`src/rtl/nv_nvdla_cmac_reg_pkg.sv`:
```
// Purpose : Shared constants for the CMAC register blocks. It holds the
//           address-space split, the OP_ENABLE offset, the group status
//           encodings and a helper that derives a group's status.
// Ports   : none (package).
package nv_nvdla_cmac_reg_pkg;

    // Offsets below this value belong to the single (non-ping-pong) group.
    localparam logic [11:0] S_SPACE_END  = 12'h008;
    // OP_ENABLE register inside a data group; bit0 is op_en.
    localparam logic [11:0] OP_EN_OFFSET = 12'h008;

    localparam logic [1:0] ST_IDLE    = 2'd0;
    localparam logic [1:0] ST_RUNNING = 2'd1;
    localparam logic [1:0] ST_PENDING = 2'd2;

    // A group owned by the consumer is running when enabled. Any other
    // enabled group is queued behind it.
    function automatic logic [1:0] group_status(input logic op_en, input logic is_consumer);
        if (!op_en) begin
            return ST_IDLE;
        end
        return is_consumer ? ST_RUNNING : ST_PENDING;
    endfunction

endpackage

```
`src/rtl/nv_nvdla_cmac_reg_group_ctrl_if.sv`:
```
// Purpose : CSB register port bundle between the bus host and the CMAC
//           group controller.
// Signals : reg_offset  (12) register offset
//           reg_wr_data (32) write data
//           reg_wr_en   (1)  single-cycle write strobe
//           reg_rd_data (32) combinational read data back to the host
// Modports: master = CSB host, slave = register controller.
interface nv_nvdla_cmac_reg_group_ctrl_if;
    logic [11:0] reg_offset;
    logic [31:0] reg_wr_data;
    logic        reg_wr_en;
    logic [31:0] reg_rd_data;

    modport master (
        output reg_offset,
        output reg_wr_data,
        output reg_wr_en,
        input  reg_rd_data
    );

    modport slave (
        input  reg_offset,
        input  reg_wr_data,
        input  reg_wr_en,
        output reg_rd_data
    );
endinterface

```
`src/rtl/nv_nvdla_cmac_reg_op_en_flop.sv`:
```
// Purpose : Per-group op_en flop. A group may only be enabled while it is
//           idle. It is cleared when the datapath reports done on it. When
//           an enable write and a done clear land in the same cycle, the
//           enable write wins.
// Ports   : clk, rstn   clock / async active-low reset
//           set_req     OP_ENABLE write aimed at this group
//           set_val     written bit0
//           clr_req     accepted done on this group
//           op_en       registered op_en
//           op_en_nxt   next-state value, so the top can look ahead
module nv_nvdla_cmac_reg_op_en_flop (
    input  logic clk,
    input  logic rstn,
    input  logic set_req,
    input  logic set_val,
    input  logic clr_req,
    output logic op_en,
    output logic op_en_nxt
);

    logic op_en_q;
    logic op_en_d;

    always_comb begin
        op_en_d = op_en_q;
        if (clr_req) begin
            op_en_d = 1'b0;
        end
        // An enabled group ignores OP_ENABLE writes. The exception is the
        // cycle in which its done clear lands: the group is leaving the
        // enabled state then, so the re-enable is accepted and overrides
        // the clear.
        if (set_req && (!op_en_q || clr_req)) begin
            op_en_d = set_val;
        end
    end

    always_ff @(posedge clk or negedge rstn) begin
        if (!rstn) begin
            op_en_q <= 1'b0;
        end else begin
            op_en_q <= op_en_d;
        end
    end

    assign op_en     = op_en_q;
    assign op_en_nxt = op_en_d;

endmodule

```
`src/rtl/nv_nvdla_cmac_reg_group_ctrl.sv`:
```
// Purpose : Ping-pong register group controller for CMAC. It decodes CSB
//           accesses to the single group or to data group D0/D1 (selected
//           by producer). It owns per-group op_en, the consumer pointer and
//           the group status. It drives reg2dp_op_en with a forced
//           one-cycle gap after every accepted done.
// Ports   : nvdla_core_clk / nvdla_core_rstn  clock, async active-low reset
//           csb                       CSB register port (slave modport)
//           s_reg_wr_en/s_reg_rd_data single-register block access
//           dN_reg_wr_en/dN_reg_rd_data data group config access
//           producer                  group targeted by CSB group accesses
//           consumer                  group the datapath executes
//           status_0/status_1         per-group status
//           dp2reg_done               layer-complete pulse
//           d0_op_en/d1_op_en         per-group op_en
//           reg2dp_op_en              registered datapath enable
module nv_nvdla_cmac_reg_group_ctrl
    import nv_nvdla_cmac_reg_pkg::*;
(
    input  logic                                nvdla_core_clk,
    input  logic                                nvdla_core_rstn,
    nv_nvdla_cmac_reg_group_ctrl_if.slave       csb,
    output logic                                s_reg_wr_en,
    input  logic [31:0]                         s_reg_rd_data,
    output logic                                d0_reg_wr_en,
    output logic                                d1_reg_wr_en,
    input  logic [31:0]                         d0_reg_rd_data,
    input  logic [31:0]                         d1_reg_rd_data,
    input  logic                                producer,
    output logic                                consumer,
    output logic [1:0]                          status_0,
    output logic [1:0]                          status_1,
    input  logic                                dp2reg_done,
    output logic                                d0_op_en,
    output logic                                d1_op_en,
    output logic                                reg2dp_op_en
);

    logic is_single;
    logic is_op_en;
    logic grp_wr;
    logic set0_req;
    logic set1_req;
    logic clr0_req;
    logic clr1_req;
    logic done_accepted;
    logic d0_op_en_nxt;
    logic d1_op_en_nxt;
    logic consumer_q;
    logic consumer_d;
    logic reg2dp_op_en_q;
    logic reg2dp_op_en_d;
    logic unused_wr_data;

    // Only bit0 of the write data matters here. The config registers
    // consume the full word.
    assign unused_wr_data = ^csb.reg_wr_data[31:1];

    // ---------------- address decode ----------------
    assign is_single = (csb.reg_offset < S_SPACE_END);
    assign is_op_en  = (csb.reg_offset == OP_EN_OFFSET);
    assign grp_wr    = csb.reg_wr_en & ~is_single;

    assign s_reg_wr_en  = csb.reg_wr_en & is_single;
    // The config of an enabled group is frozen. OP_ENABLE itself lives here,
    // not in the config block.
    assign d0_reg_wr_en = grp_wr & ~is_op_en & ~producer & ~d0_op_en;
    assign d1_reg_wr_en = grp_wr & ~is_op_en &  producer & ~d1_op_en;

    assign set0_req = grp_wr & is_op_en & ~producer;
    assign set1_req = grp_wr & is_op_en &  producer;

    always_comb begin
        csb.reg_rd_data = s_reg_rd_data;
        if (!is_single) begin
            if (is_op_en) begin
                csb.reg_rd_data = {31'b0, (producer ? d1_op_en : d0_op_en)};
            end else begin
                csb.reg_rd_data = producer ? d1_reg_rd_data : d0_reg_rd_data;
            end
        end
    end

    // ---------------- done handling ----------------
    // A done pulse only counts when the consumer group is actually enabled.
    assign done_accepted = dp2reg_done & (consumer_q ? d1_op_en : d0_op_en);
    assign clr0_req      = done_accepted & ~consumer_q;
    assign clr1_req      = done_accepted &  consumer_q;

    nv_nvdla_cmac_reg_op_en_flop u_d0_op_en (
        .clk       (nvdla_core_clk),
        .rstn      (nvdla_core_rstn),
        .set_req   (set0_req),
        .set_val   (csb.reg_wr_data[0]),
        .clr_req   (clr0_req),
        .op_en     (d0_op_en),
        .op_en_nxt (d0_op_en_nxt)
    );

    nv_nvdla_cmac_reg_op_en_flop u_d1_op_en (
        .clk       (nvdla_core_clk),
        .rstn      (nvdla_core_rstn),
        .set_req   (set1_req),
        .set_val   (csb.reg_wr_data[0]),
        .clr_req   (clr1_req),
        .op_en     (d1_op_en),
        .op_en_nxt (d1_op_en_nxt)
    );

    // ---------------- consumer / datapath enable ----------------
    always_comb begin
        consumer_d = consumer_q ^ done_accepted;
        // Look at the next consumer's next op_en, so an enable write shows up
        // on the very next cycle. After an accepted done, the enable is held
        // low for one cycle so the datapath sees a clean layer boundary.
        reg2dp_op_en_d = ~done_accepted & (consumer_d ? d1_op_en_nxt : d0_op_en_nxt);
    end

    always_ff @(posedge nvdla_core_clk or negedge nvdla_core_rstn) begin
        if (!nvdla_core_rstn) begin
            consumer_q     <= 1'b0;
            reg2dp_op_en_q <= 1'b0;
        end else begin
            consumer_q     <= consumer_d;
            reg2dp_op_en_q <= reg2dp_op_en_d;
        end
    end

    assign consumer     = consumer_q;
    assign reg2dp_op_en = reg2dp_op_en_q;
    assign status_0     = group_status(d0_op_en, ~consumer_q);
    assign status_1     = group_status(d1_op_en,  consumer_q);

endmodule

```
`src/flat_wrapper.sv`:
```
// flat-port wrapper written by rule: the top's interface ports become plain ports
module nv_nvdla_cmac_reg_group_ctrl_flat import nv_nvdla_cmac_reg_pkg::*;
  (nvdla_core_clk, nvdla_core_rstn, s_reg_wr_en, s_reg_rd_data, d0_reg_wr_en, d1_reg_wr_en, d0_reg_rd_data, d1_reg_rd_data, producer, consumer, status_0, status_1, dp2reg_done, d0_op_en, d1_op_en, reg2dp_op_en, csb_reg_offset, csb_reg_wr_data, csb_reg_wr_en, csb_reg_rd_data);
  nv_nvdla_cmac_reg_group_ctrl_if csb_i ();
  input  logic nvdla_core_clk;
  input  logic nvdla_core_rstn;
  output logic s_reg_wr_en;
  input  logic [31:0] s_reg_rd_data;
  output logic d0_reg_wr_en;
  output logic d1_reg_wr_en;
  input  logic [31:0] d0_reg_rd_data;
  input  logic [31:0] d1_reg_rd_data;
  input  logic producer;
  output logic consumer;
  output logic [1:0] status_0;
  output logic [1:0] status_1;
  input  logic dp2reg_done;
  output logic d0_op_en;
  output logic d1_op_en;
  output logic reg2dp_op_en;
  input wire logic [$bits(csb_i.reg_offset)-1:0] csb_reg_offset;
  input wire logic [$bits(csb_i.reg_wr_data)-1:0] csb_reg_wr_data;
  input wire logic [$bits(csb_i.reg_wr_en)-1:0] csb_reg_wr_en;
  output wire logic [$bits(csb_i.reg_rd_data)-1:0] csb_reg_rd_data;
  assign csb_i.reg_offset = csb_reg_offset;
  assign csb_i.reg_wr_data = csb_reg_wr_data;
  assign csb_i.reg_wr_en = csb_reg_wr_en;
  assign csb_reg_rd_data = csb_i.reg_rd_data;
  nv_nvdla_cmac_reg_group_ctrl u_core (.nvdla_core_clk(nvdla_core_clk), .nvdla_core_rstn(nvdla_core_rstn), .csb(csb_i), .s_reg_wr_en(s_reg_wr_en), .s_reg_rd_data(s_reg_rd_data), .d0_reg_wr_en(d0_reg_wr_en), .d1_reg_wr_en(d1_reg_wr_en), .d0_reg_rd_data(d0_reg_rd_data), .d1_reg_rd_data(d1_reg_rd_data), .producer(producer), .consumer(consumer), .status_0(status_0), .status_1(status_1), .dp2reg_done(dp2reg_done), .d0_op_en(d0_op_en), .d1_op_en(d1_op_en), .reg2dp_op_en(reg2dp_op_en));
endmodule
```
`config.mk`:
```
export PLATFORM = ihp-sg13g2
export DESIGN_NAME = nv_nvdla_cmac_reg_group_ctrl_flat
export DESIGN_NICKNAME = d
export VERILOG_FILES = /design/src/rtl/nv_nvdla_cmac_reg_pkg.sv /design/src/rtl/nv_nvdla_cmac_reg_group_ctrl_if.sv /design/src/rtl/nv_nvdla_cmac_reg_op_en_flop.sv /design/src/rtl/nv_nvdla_cmac_reg_group_ctrl.sv /design/src/flat_wrapper.sv
export SDC_FILE = /design/constraint.sdc
export NUM_CORES = 1
export LEC_CHECK = 0
export BUFFER_PORTS_ARGS = -buffer_cell sg13g2_buf_4
export CAP_MARGIN = 20
export CORE_MARGIN = 20
export CORE_UTILIZATION = 36
export DETAILED_ROUTE_END_ITERATION = 12
export PLACE_DENSITY = 0.95
export SYNTH_ARGS = -nofsm -noshare
export SYNTH_HDL_FRONTEND = slang
export SYNTH_SLANG_ARGS = --single-unit
```
`constraint.sdc`:
```
create_clock -name nvdla_core_clk -period 1.9 [get_ports nvdla_core_clk]
set_input_delay 0.095 -clock nvdla_core_clk [delete_from_list [all_inputs] [get_ports nvdla_core_clk]]
set_output_delay 0.095 -clock nvdla_core_clk [all_outputs]
set_load 0.02 [all_outputs]
```
Word-level counts from Yosys, hierarchy flattened
Index checks and enable logic that the tools add are counted.

$lt $le $gt $ge: 1. Eq/ne operators: 1. Muxes and demuxes: 14. Bitwise gates (word level): 22. Reductions and logical operators: 6.

Operator list (number): $mux 32 (3); $and 1x1->1 (14); $eq 12x4->1 const B (1); $lt 12x4->1 const B (1); $mux 2 (4); $mux 1 (7); $not 1->1 (7); $logic_and 1x1->1 (2); $logic_not 1->1 (2); $logic_or 1x1->1 (2); $xor 1x1->1 (1).

Bits in registers: 4. Input port bits: 145. Output and inout bits: 43. Logic and storage cells: 48.

Depth between registers and ports, before layout
Gate-level depths: netlist of run 1.

Depth after elaboration: 9. Mapped depth: 6. Gate-level depth less buffers: 4.

Hierarchy
A second synthesis of run 1 with hierarchy kept.

Cells, all modules: 186. Area total of the unflattened synthesis: 2342.4 um2.

By module, submodules not included: nv_nvdla_cmac_reg_group_ctrl (times used 1, cells an instance 178, area each 2197.2 um2, seq. area each 98.0 um2); nv_nvdla_cmac_reg_op_en_flop (times used 2, cells an instance 4, area each 72.6 um2, seq. area each 49.0 um2).

Worst setup path before layout of run 1
OpenSTA, ideal clock, no wires.

Path type: input-to-output. Start point: input csb_reg_offset[5]. End point: output csb_reg_rd_data[10]. Arrival: 863 ps. Required time: 1805 ps. Slack: 942 ps. Stages on the path: 6. Path buffers: 2. Path through: nor4_2 -> and3_1 -> buf_2 -> buf_2 -> nor2_1 -> nor3_1.

Longest elaborated chain between the ends: 3. Elaborated cells on any way between the ends: 4. Those cells by class: order compare: 1; eq/ne: 1; mux: 2.

Ends and longest elaborated chain: start: declaration (RTL line flat_wrapper.sv:21) `input wire logic [$bits(csb_i.reg_offset)-1:0] csb_reg_offset;`; parallel branches: the longest is 2 deep, another holds $lt 12x4->1; $mux 32 * (RTL line nv_nvdla_cmac_reg_group_ctrl.sv:74) `if (!is_single) begin`; end: declaration (RTL line flat_wrapper.sv:24) `output wire logic [$bits(csb_i.reg_rd_data)-1:0] csb_reg_rd_data;`.

Every way passes the cells marked *.

Worst setup path after layout of run 1
Start point: input csb_reg_offset[5]. End point: output csb_reg_rd_data[13].

The elaborated chain is that of the path after synthesis.

==> flow_metrics.tcl, run 1 <==
set metrics [dict create \
    outcome "finished clean" \
    finalSetupTns_ns 0 \
    drt-wirelength-per-cell_um 27.54 \
    core-area_mm2 0.005343 \
    worst-path-max-fanout 8 \
    worst-r2r-cell-count 4 \
    seqCellArea_um2 196.0 \
    nets 491 \
    p_per_area_mw_per_mm2 116.8 \
    hp-class "in -> async" \
    synth_area_per_cell_um2 11.28 \
    vias 1685 \
    final_cell_mix "buf_4 (159), nor2_1 (65), nor3_1 (33)" \
    syn-num-nets 323 \
    dpl.hpwl_um 8647 \
    drv_fanout 0 \
    drt_iter0_drc 83 \
    initial_core_util 0.3759 \
    grt_max_degree 9 \
    area_delta_synth_final_pct 116.1 \
    fin_crit_ns 1.298 \
    tritoncts "done" \
    leakage_nw 106.1 \
    cts_resized 0 \
    num_io_pins 188 \
    taps 0 \
    drv_slew 0 \
    multiInputGateArea_mm2 0.001638 \
    criticalPathCategory "in -> out" \
    layout-drive-gt1-share 0.4797 \
    placementRows 19 \
    drc_errors 0 \
    syn_area_mm2 0.002009 \
    ys_types 20 \
    ctsHtreeMaxLevel 1 \
    ir_drop_mv 1.235 \
    grt_pass1_vias 1742 \
    clockBufferDepth 2 \
    skew_ns 0.00002487 \
    hold_viol 0 \
    cts_sinks 4 \
    cts_buffers 3 \
    clock_latency_ns 0.15 \
    die_x_um 114.7 \
    path_clk_slew_ns 0.03 \
    finalWirelength_um 9475 \
    arrival_ns 1.20 \
    yosys_register_bits 4 \
    yosys_warnings 1 \
    grt_usage 0.09838 \
    cp.required_ns 1.80 \
    fp.dieArea_mm2 0.01315 \
    netlist_instances 178 \
    cts_hold_buf 0 \
    ys_seq_area_frac 0.09756 \
    cp-end-kind "primary output" \
    detail_route.vias_per_cell 4.898 \
    setup_viol 0 \
    rsz0062_at_grt "false" \
    nFillCells 271 \
    globalRouteOverflowTotal 0 \
    worstMarginPinSlew_ns 0.2591 \
    port_buffers 156 \
    antenna_found_initial 0 \
    hold_ws_ns 0.1329 \
    place_congestion 0.6245 \
    grt_pass1_wl_um 13560 \
    critPathLaunchType "primary input" \
    cts_setup_buffers 0 \
    dr.pass1.iters 4 \
    max_freq_mhz 770.2 \
    timing.final.crit_share 0.6833 \
    relSlewSlack 0.8967 \
    final_common_cell "buf_4" \
    clock-root-buffer "buf_4" \
    detail-route-antenna-nets 0 \
    antennaDiodeCount 0 \
    max-cap-violations 0 \
    fp.dieH_um 114.7 \
]
==> final timing paths <==
path                                                      from                                 to  slack, ns
max                                          csb_reg_offset[5]                csb_reg_rd_data[13]       0.60
min                                            nvdla_core_rstn          u_core.consumer$_DFF_PN0_       0.13
max reg2reg                          u_core.consumer$_DFF_PN0_      u_core.reg2dp_op_en$_DFF_PN0_       1.18
min reg2reg                  u_core.u_d1_op_en.op_en$_DFF_PN0_  u_core.u_d1_op_en.op_en$_DFF_PN0_       0.38
max in group asynchronous                      nvdla_core_rstn      u_core.reg2dp_op_en$_DFF_PN0_       1.75
min in group nvdla_core_clk                        dp2reg_done          u_core.consumer$_DFF_PN0_       0.14
==> final cells by class <==
cell class              instances  area share
repair buffers                180      0.5635
multi-input cells             154      0.3775
flip-flops and latches          4     0.04515
clock buffers                   3     0.01003
inverters                       3    0.003763
==> state kept, by name, indices dropped and copies added, names as in the netlist <==
signal / count
u_core.u_d1_op_en.op_en: 1
u_core.u_d0_op_en.op_en: 1
u_core.reg2dp_op_en: 1
u_core.consumer: 1
==> cell families after synthesis <==
group / Yosys count / share of synthesized area
compound gates: 8 / 0.03702
flops: 4 / 0.09756
simple gates: 113 / 0.4707
buf+inv: 20 / 0.08672
mux: 33 / 0.3080
==> layer usage <==
layer,share of wire,global-route usage,wire [µm],vias to the layer above
Metal5,0,0,0,-
Metal4,0.011,0.002625,105,0
Metal3,0.45,0.1469,4236,18
Metal2,0.54,0.2583,5133,723
Metal1,-,-,-,944
==> critical path: stages <==
cell	delay, ns
buf_4	0.06
nor4_2	0.18
and4_1	0.27
buf_2	0.16
buf_2	0.10
buf_1	0.15
nor3_1	0.09
buf_4	0.10
==> through the flow <==
stage	power [mW]	instances	util	setup WS, ns	instance area, µm²
floorplan	0.2246	178	-	0.9424	2009
global placement	0.4253	341	0.8041	0.6411	4297
detailed placement	0.4316	341	0.8041	0.6073	4297
CTS	0.5103	344	0.8122	0.6003	4340
global route	0.5341	344	0.8122	0.4898	4340
finish	0.5070	344	0.8122	0.6017	4340
==> power breakdown <==
group | internal, mW | total (mW) | switching [mW]
combinational | 0.207 | 0.316 | 0.109
clock | 0.0572 | 0.0763 | 0.0192
sequential | 0.114 | 0.114 | 0.0000912
total | 0.379 | 0.507 | 0.128
==> cells in the mapped netlist <==
library cell  instances  area share
inv_1                 3      0.0081
mux2_1               32        0.29
mux4_1                1       0.019
dfrbpq_1              4       0.098
buf_2                10       0.045
nor3_1               33        0.15
buf_8                 1       0.012
nor2b_1               3       0.014
buf_1                 6       0.022
nand2b_1              1      0.0045
a21oi_1               2      0.0090
nor4_2                2       0.022
o21ai_1               5       0.023
a22oi_1               1      0.0054
and3_1                1      0.0063
nor2_1               65        0.23
and4_1                1      0.0072
nand3_1               2      0.0090
and2_1                4       0.018
nand3b_1              1      0.0063
Power figures use the tool's default switching activity.
==> run 2: changes to the inputs <==
--- a/config.mk
+++ b/config.mk
@@ -8,9 +8,9 @@
 export BUFFER_PORTS_ARGS = -buffer_cell sg13g2_buf_4
 export CAP_MARGIN = 20
 export CORE_MARGIN = 20
-export CORE_UTILIZATION = 36
+export CORE_UTILIZATION = 30
 export DETAILED_ROUTE_END_ITERATION = 12
-export PLACE_DENSITY = 0.95
+export PLACE_DENSITY = 0.87
 export SYNTH_ARGS = -nofsm -noshare
 export SYNTH_HDL_FRONTEND = slang
 export SYNTH_SLANG_ARGS = --single-unit
==> constraint.sdc (replaced) <==
create_clock -name nvdla_core_clk -period 1.1 [get_ports nvdla_core_clk]
set_input_delay 0.055 -clock nvdla_core_clk [delete_from_list [all_inputs] [get_ports nvdla_core_clk]]
set_output_delay 0.055 -clock nvdla_core_clk [all_outputs]
set_load 0.02 [all_outputs]
==> flow_metrics.tcl, run 2 (same netlist as run 1, synthesis figures left out) <==
set metrics [dict create \
    outcome "finished clean" \
    antenna_found_initial 0 \
    cts_buffers 3 \
    antennaDiodeCount 0 \
    hold_viol 0 \
    nFillCells 312 \
    p_per_area_mw_per_mm2 196.9 \
    grt_max_degree 9 \
    drv_slew 0 \
    reg2reg_from "u_core.consumer$_DFF_PN0_" \
    final_common_cell "buf_4" \
    final_cell_area_mm2 0.004460 \
    fin_crit_ns 1.045 \
    leakage_nw 156.9 \
    p_comb_frac 0.623 \
    clock_latency_ns 0.15 \
    worst-path-max-fanout 8 \
    cts_sinks 4 \
    sw_frac_of_total 0.2547 \
    drv_fanout 0 \
    clock-root-buffer "buf_4" \
    area_delta_synth_final_pct 122.0 \
    relSlewSlack 0.9124 \
    p_switching_mw 0.2237 \
    vias 1694 \
    core-area_mm2 0.006169 \
    arrival_ns 0.99 \
    cts_setup_buffers 0 \
    detail-route-antenna-nets 0 \
    dr.pass1.iters 4 \
    num_io_pins 188 \
    worst-r2r-cell-count 4 \
    timing.final.crit_share 0.9501 \
    globalRouteOverflowTotal 0 \
    detail_route.vias_per_cell 4.953 \
    setup_viol 0 \
    taps 0 \
    rsz0062_at_grt "false" \
    finalWirelength_um 9520 \
    place_area_mm2 0.004371 \
    seqPwrFrac 0.225 \
    path_clk_slew_ns 0.03 \
    wl_metal2_um 5199 \
    place_congestion 0.6240 \
    drt_iter0_drc 74 \
    fp.dieH_um 121.8 \
    pre_cts_ws_ns 0.007385 \
    tritoncts "done" \
    internal-power_mw 0.6542 \
    cp.required_ns 1.04 \
    ir_drop_mv 2.822 \
    grt_usage 0.08511 \
    metal4_length_um 181 \
    ctsHtreeMaxLevel 1 \
    layout-drive-gt1-share 0.5205 \
    dpl.hpwl_um 8678 \
    final_cell_mix "buf_4 (163), nor2_1 (65), mux2_1 (32)" \
    max_freq_mhz 956.8 \
    critPathLaunchType "primary input" \
    reg2reg_to "u_core.reg2dp_op_en$_DFF_PN0_" \
    fp.dieArea_mm2 0.01484 \
    dr_wl_metal3_um 4140 \
    drt-wirelength-per-cell_um 27.84 \
    clockBufferDepth 2 \
    setup_slack_ns 0.05489 \
    criticalPathCategory "in -> out" \
    initial_core_util 0.3256 \
    die_x_um 121.8 \
    skew_ns 0.0002817 \
    p_clk_frac 0.152 \
    placementRows 20 \
    drc_errors 0 \
    port_buffers 156 \
    reg2reg_slack_ns 0.38 \
    grt_pass1_wl_um 13460 \
    cp-end-kind "primary output" \
    cts_resized 0 \
    worstMarginPinSlew_ns 0.2196 \
    grt_pass1_vias 1777 \
    hp-class "in -> async" \
    max-cap-violations 0 \
    cts_hold_buf 0 \
    fin_util 0.7229 \
    nets 489 \
    finalSetupTns_ns 0 \
]
run 2: changes by cell type in the layout (fill, tap and decap cells not counted), sizes merged:
cell / change
buf: -2
run 2: power by group through the flow:
stage	registers, mW	logic (mW)	clock network, mW
2_1_floorplan	0.199	0.189	0
3_3_place_gp	0.199	0.534	0
3_5_place_dp	0.199	0.547	0
4_1_cts	0.197	0.549	0.136
5_1_grt	0.197	0.580	0.141
6_report	0.197	0.547	0.134
run 2: worst max-delay path by stage:
stage,start,endpoint,cells after the start
after global placement,csb_reg_offset[8],csb_reg_rd_data[21],8
after floorplan,csb_reg_offset[5],csb_reg_rd_data[10],6
after CTS,csb_reg_offset[5],csb_reg_rd_data[18],8
after detailed placement,csb_reg_offset[5],csb_reg_rd_data[18],8
after global routing,csb_reg_offset[4],csb_reg_rd_data[20],8
final,csb_reg_offset[4],csb_reg_rd_data[18],8
run 2: metrics by stage:
stage | total power [mW] | hold WS (ns) | instances
2_1_floorplan | 0.3879 | 0.1520 | 178
3_3_place_gp | 0.7332 | 0.2440 | 339
3_5_place_dp | 0.7462 | 0.2446 | 339
4_1_cts | 0.8822 | 0.08955 | 342
5_1_grt | 0.9187 | 0.09005 | 342
6_report | 0.8780 | 0.09083 | 342
run 2: area by class of cell:
type                    count  area (µm²)  share of cell area
repair buffers            178        2542              0.5700
inverters                   3       16.33            0.003662
multi-input cells         154        1662              0.3727
flip-flops and latches      4       196.0             0.04394
clock buffers               3       43.55            0.009764
run 2: worst max-delay path, stage by stage:
cell and delay, ns:
buf_4 0.06, nor4_2 0.20, and3_1 0.19, buf_8 0.10
buf_4 0.11, nor2_1 0.04, nor3_1 0.10, buf_4 0.14
run 2: per-layer routing:
layer | GRT usage | part of all wire | up-vias
Metal5 | 0 | 0 | -
Metal1 | - | - | 938
Metal2 | 0.2271 | 0.55 | 739
Metal4 | 0.002277 | 0.019 | 0
Metal3 | 0.1239 | 0.43 | 17
==> run 3: changes to the inputs <==
==> constraint.sdc (replaced) <==
create_clock -name nvdla_core_clk -period 1.1 [get_ports nvdla_core_clk]
set_input_delay 0.055 -clock nvdla_core_clk [delete_from_list [all_inputs] [get_ports nvdla_core_clk]]
set_output_delay 0.055 -clock nvdla_core_clk [all_outputs]
set_load 0.05 [all_outputs]
==> flow_metrics.tcl, run 3 (same netlist as run 1, synthesis figures left out) <==
set metrics [dict create \
    cts_sinks 4 \
    reg2reg_slack_ns 0.35 \
    ctsHtreeMaxLevel 1 \
    outcome "finished clean" \
    die_x_um 121.8 \
    cpPeakStageDelay_ns 0.26 \
    finalSetupTns_ns 0 \
    tritoncts "done" \
    antennaDiodeCount 0 \
    cpLargestDelayFamily "simple AND/OR/NAND/NOR gates" \
    finalWirelength_um 9846 \
    dpl.hpwl_um 9023 \
    grt_usage 0.08977 \
    crit_path_end "csb_reg_rd_data[19]" \
    critPathLaunchType "primary input" \
    grt_pass1_vias 1753 \
    dr_wl_metal3_um 4262 \
    placementRows 20 \
    hold_ws_ns 0.08718 \
    relSlewSlack 0.9060 \
    fin_crit_ns 1.018 \
    final_common_cell "buf_4" \
    dp_cells 341 \
    worst-path-stages 7 \
    final_cell_mix "buf_4 (163), nor2_1 (65), mux2_1 (32)" \
    worst-path-max-fanout 6 \
    clock_latency_ns 0.15 \
    worstMarginPinSlew_ns 0.2357 \
    worstPathCellList "buf_4 > nor4_2 > and4_2 > buf_4 > buf_4 > nor3_2 > buf_4" \
    setup_viol 0 \
    cts_hold_buf 0 \
    port_buffers 156 \
    globalRouteOverflowTotal 0 \
    criticalPathCategory "in -> out" \
    drc_errors 0 \
    cp-end-kind "primary output" \
    max-cap-violations 0 \
    detail-route-antenna-nets 0 \
    worst-r2r-cell-count 4 \
    reg2reg_to "u_core.reg2dp_op_en$_DFF_PN0_" \
    max_freq_mhz 982.7 \
    timing.final.crit_share 0.9251 \
    taps 0 \
    rsz0062_at_grt "false" \
    drv_slew 0 \
    leakage_nw 147.4 \
    hold_viol 0 \
    place_area_mm2 0.004618 \
    cp-startpoint "csb_reg_offset[5]" \
    wl_metal2_um 5391 \
    num_io_pins 188 \
    cp.required_ns 1.04 \
    use_metal2 0.2368 \
    finalNonFillerCells 345 \
    cp_common_cell "buf_4" \
    grt_pass1_wl_um 14040 \
    detail_route.vias_per_cell 4.983 \
    reg2reg_from "u_core.consumer$_DFF_PN0_" \
    metal4_length_um 187 \
    drv_fanout 0 \
    p_per_area_mw_per_mm2 213.3 \
    nets 492 \
    clock-root-buffer "buf_4" \
    place_congestion 0.6297 \
    clockBufferDepth 2 \
    fp.dieH_um 121.8 \
    skew_ns 0.0004199 \
    initial_core_util 0.3256 \
    cts_buffers 3 \
    busiest_layer "Metal2" \
    path_clk_slew_ns 0.03 \
    hp-class "in -> async" \
    use_metal4 0.001952 \
    final_cell_area_mm2 0.004678 \
    drt_iter0_drc 42 \
    drt-wirelength-per-cell_um 28.54 \
    use_metal3 0.1331 \
    vias 1719 \
    core-area_mm2 0.006169 \
    fp.dieArea_mm2 0.01484 \
    finalPower_mw 0.9975 \
    critPathSlowestCell "and4_2" \
    grt_max_degree 9 \
    area_delta_synth_final_pct 132.9 \
    layout-drive-gt1-share 0.6029 \
    arrival_ns 0.96 \
    dr.pass1.iters 4 \
    antenna_found_initial 0 \
    timing.critical_path.buf_inv 4 \
    ir_drop_mv 2.159 \
]
==> run 3: changes by cell type in the layout (fill, tap and decap cells not counted), sizes merged <==
cell	previous run	this run
buf	181	184
==> run 3: layout make-up <==
cell class / count / area (µm²)
Timing Repair Buffer: 181 / 2567
Multi-Input combinational cell: 154 / 1854
Fill cell: 290 / 1491
Sequential cell: 4 / 196.0
Clock buffer: 3 / 43.55
Inverter: 3 / 16.33
==> run 3: repair_timing <==
action,CTS,global route
endpoints found under the setup margin,0,22
gates resized for setup,0,4
setup buffers,0,1
==> run 3: routing by layer <==
metal,up-vias,share of wire
Metal1,944,-
Metal2,749,0.55
Metal3,24,0.43
Metal4,2,0.019
Metal5,-,0.00041
==> run 3: worst min-delay path by stage <==
stage,to,startpoint,depth (start not counted)
CTS,u_core.u_d1_op_en.op_en$_DFF_PN0_,nvdla_core_rstn,1
global route,u_core.u_d1_op_en.op_en$_DFF_PN0_,nvdla_core_rstn,1
global placement,u_core.reg2dp_op_en$_DFF_PN0_,nvdla_core_rstn,1
detailed placement,u_core.u_d1_op_en.op_en$_DFF_PN0_,nvdla_core_rstn,1
finish,u_core.u_d1_op_en.op_en$_DFF_PN0_,nvdla_core_rstn,1
floorplan,u_core.consumer$_DFF_PN0_,nvdla_core_rstn,0
==> run 3: where the power goes <==
part / internal [mW] / switching [mW]
Combinational: 0.369 / 0.295
Sequential: 0.197 / 0.000218
Clock: 0.0988 / 0.0370
==> run 3: per-stage QoR <==
| step | utilization | setup WS (ns) |
|---|---|---|
| final | 0.7582 | 0.08238 |
| after CTS | 0.7556 | 0.02276 |
| after global routing | 0.7582 | 0.0006716 |
| after floorplan | - | 0.08401 |
| after detailed placement | 0.7485 | 0.02278 |
| after global placement | 0.7485 | 0.03985 |
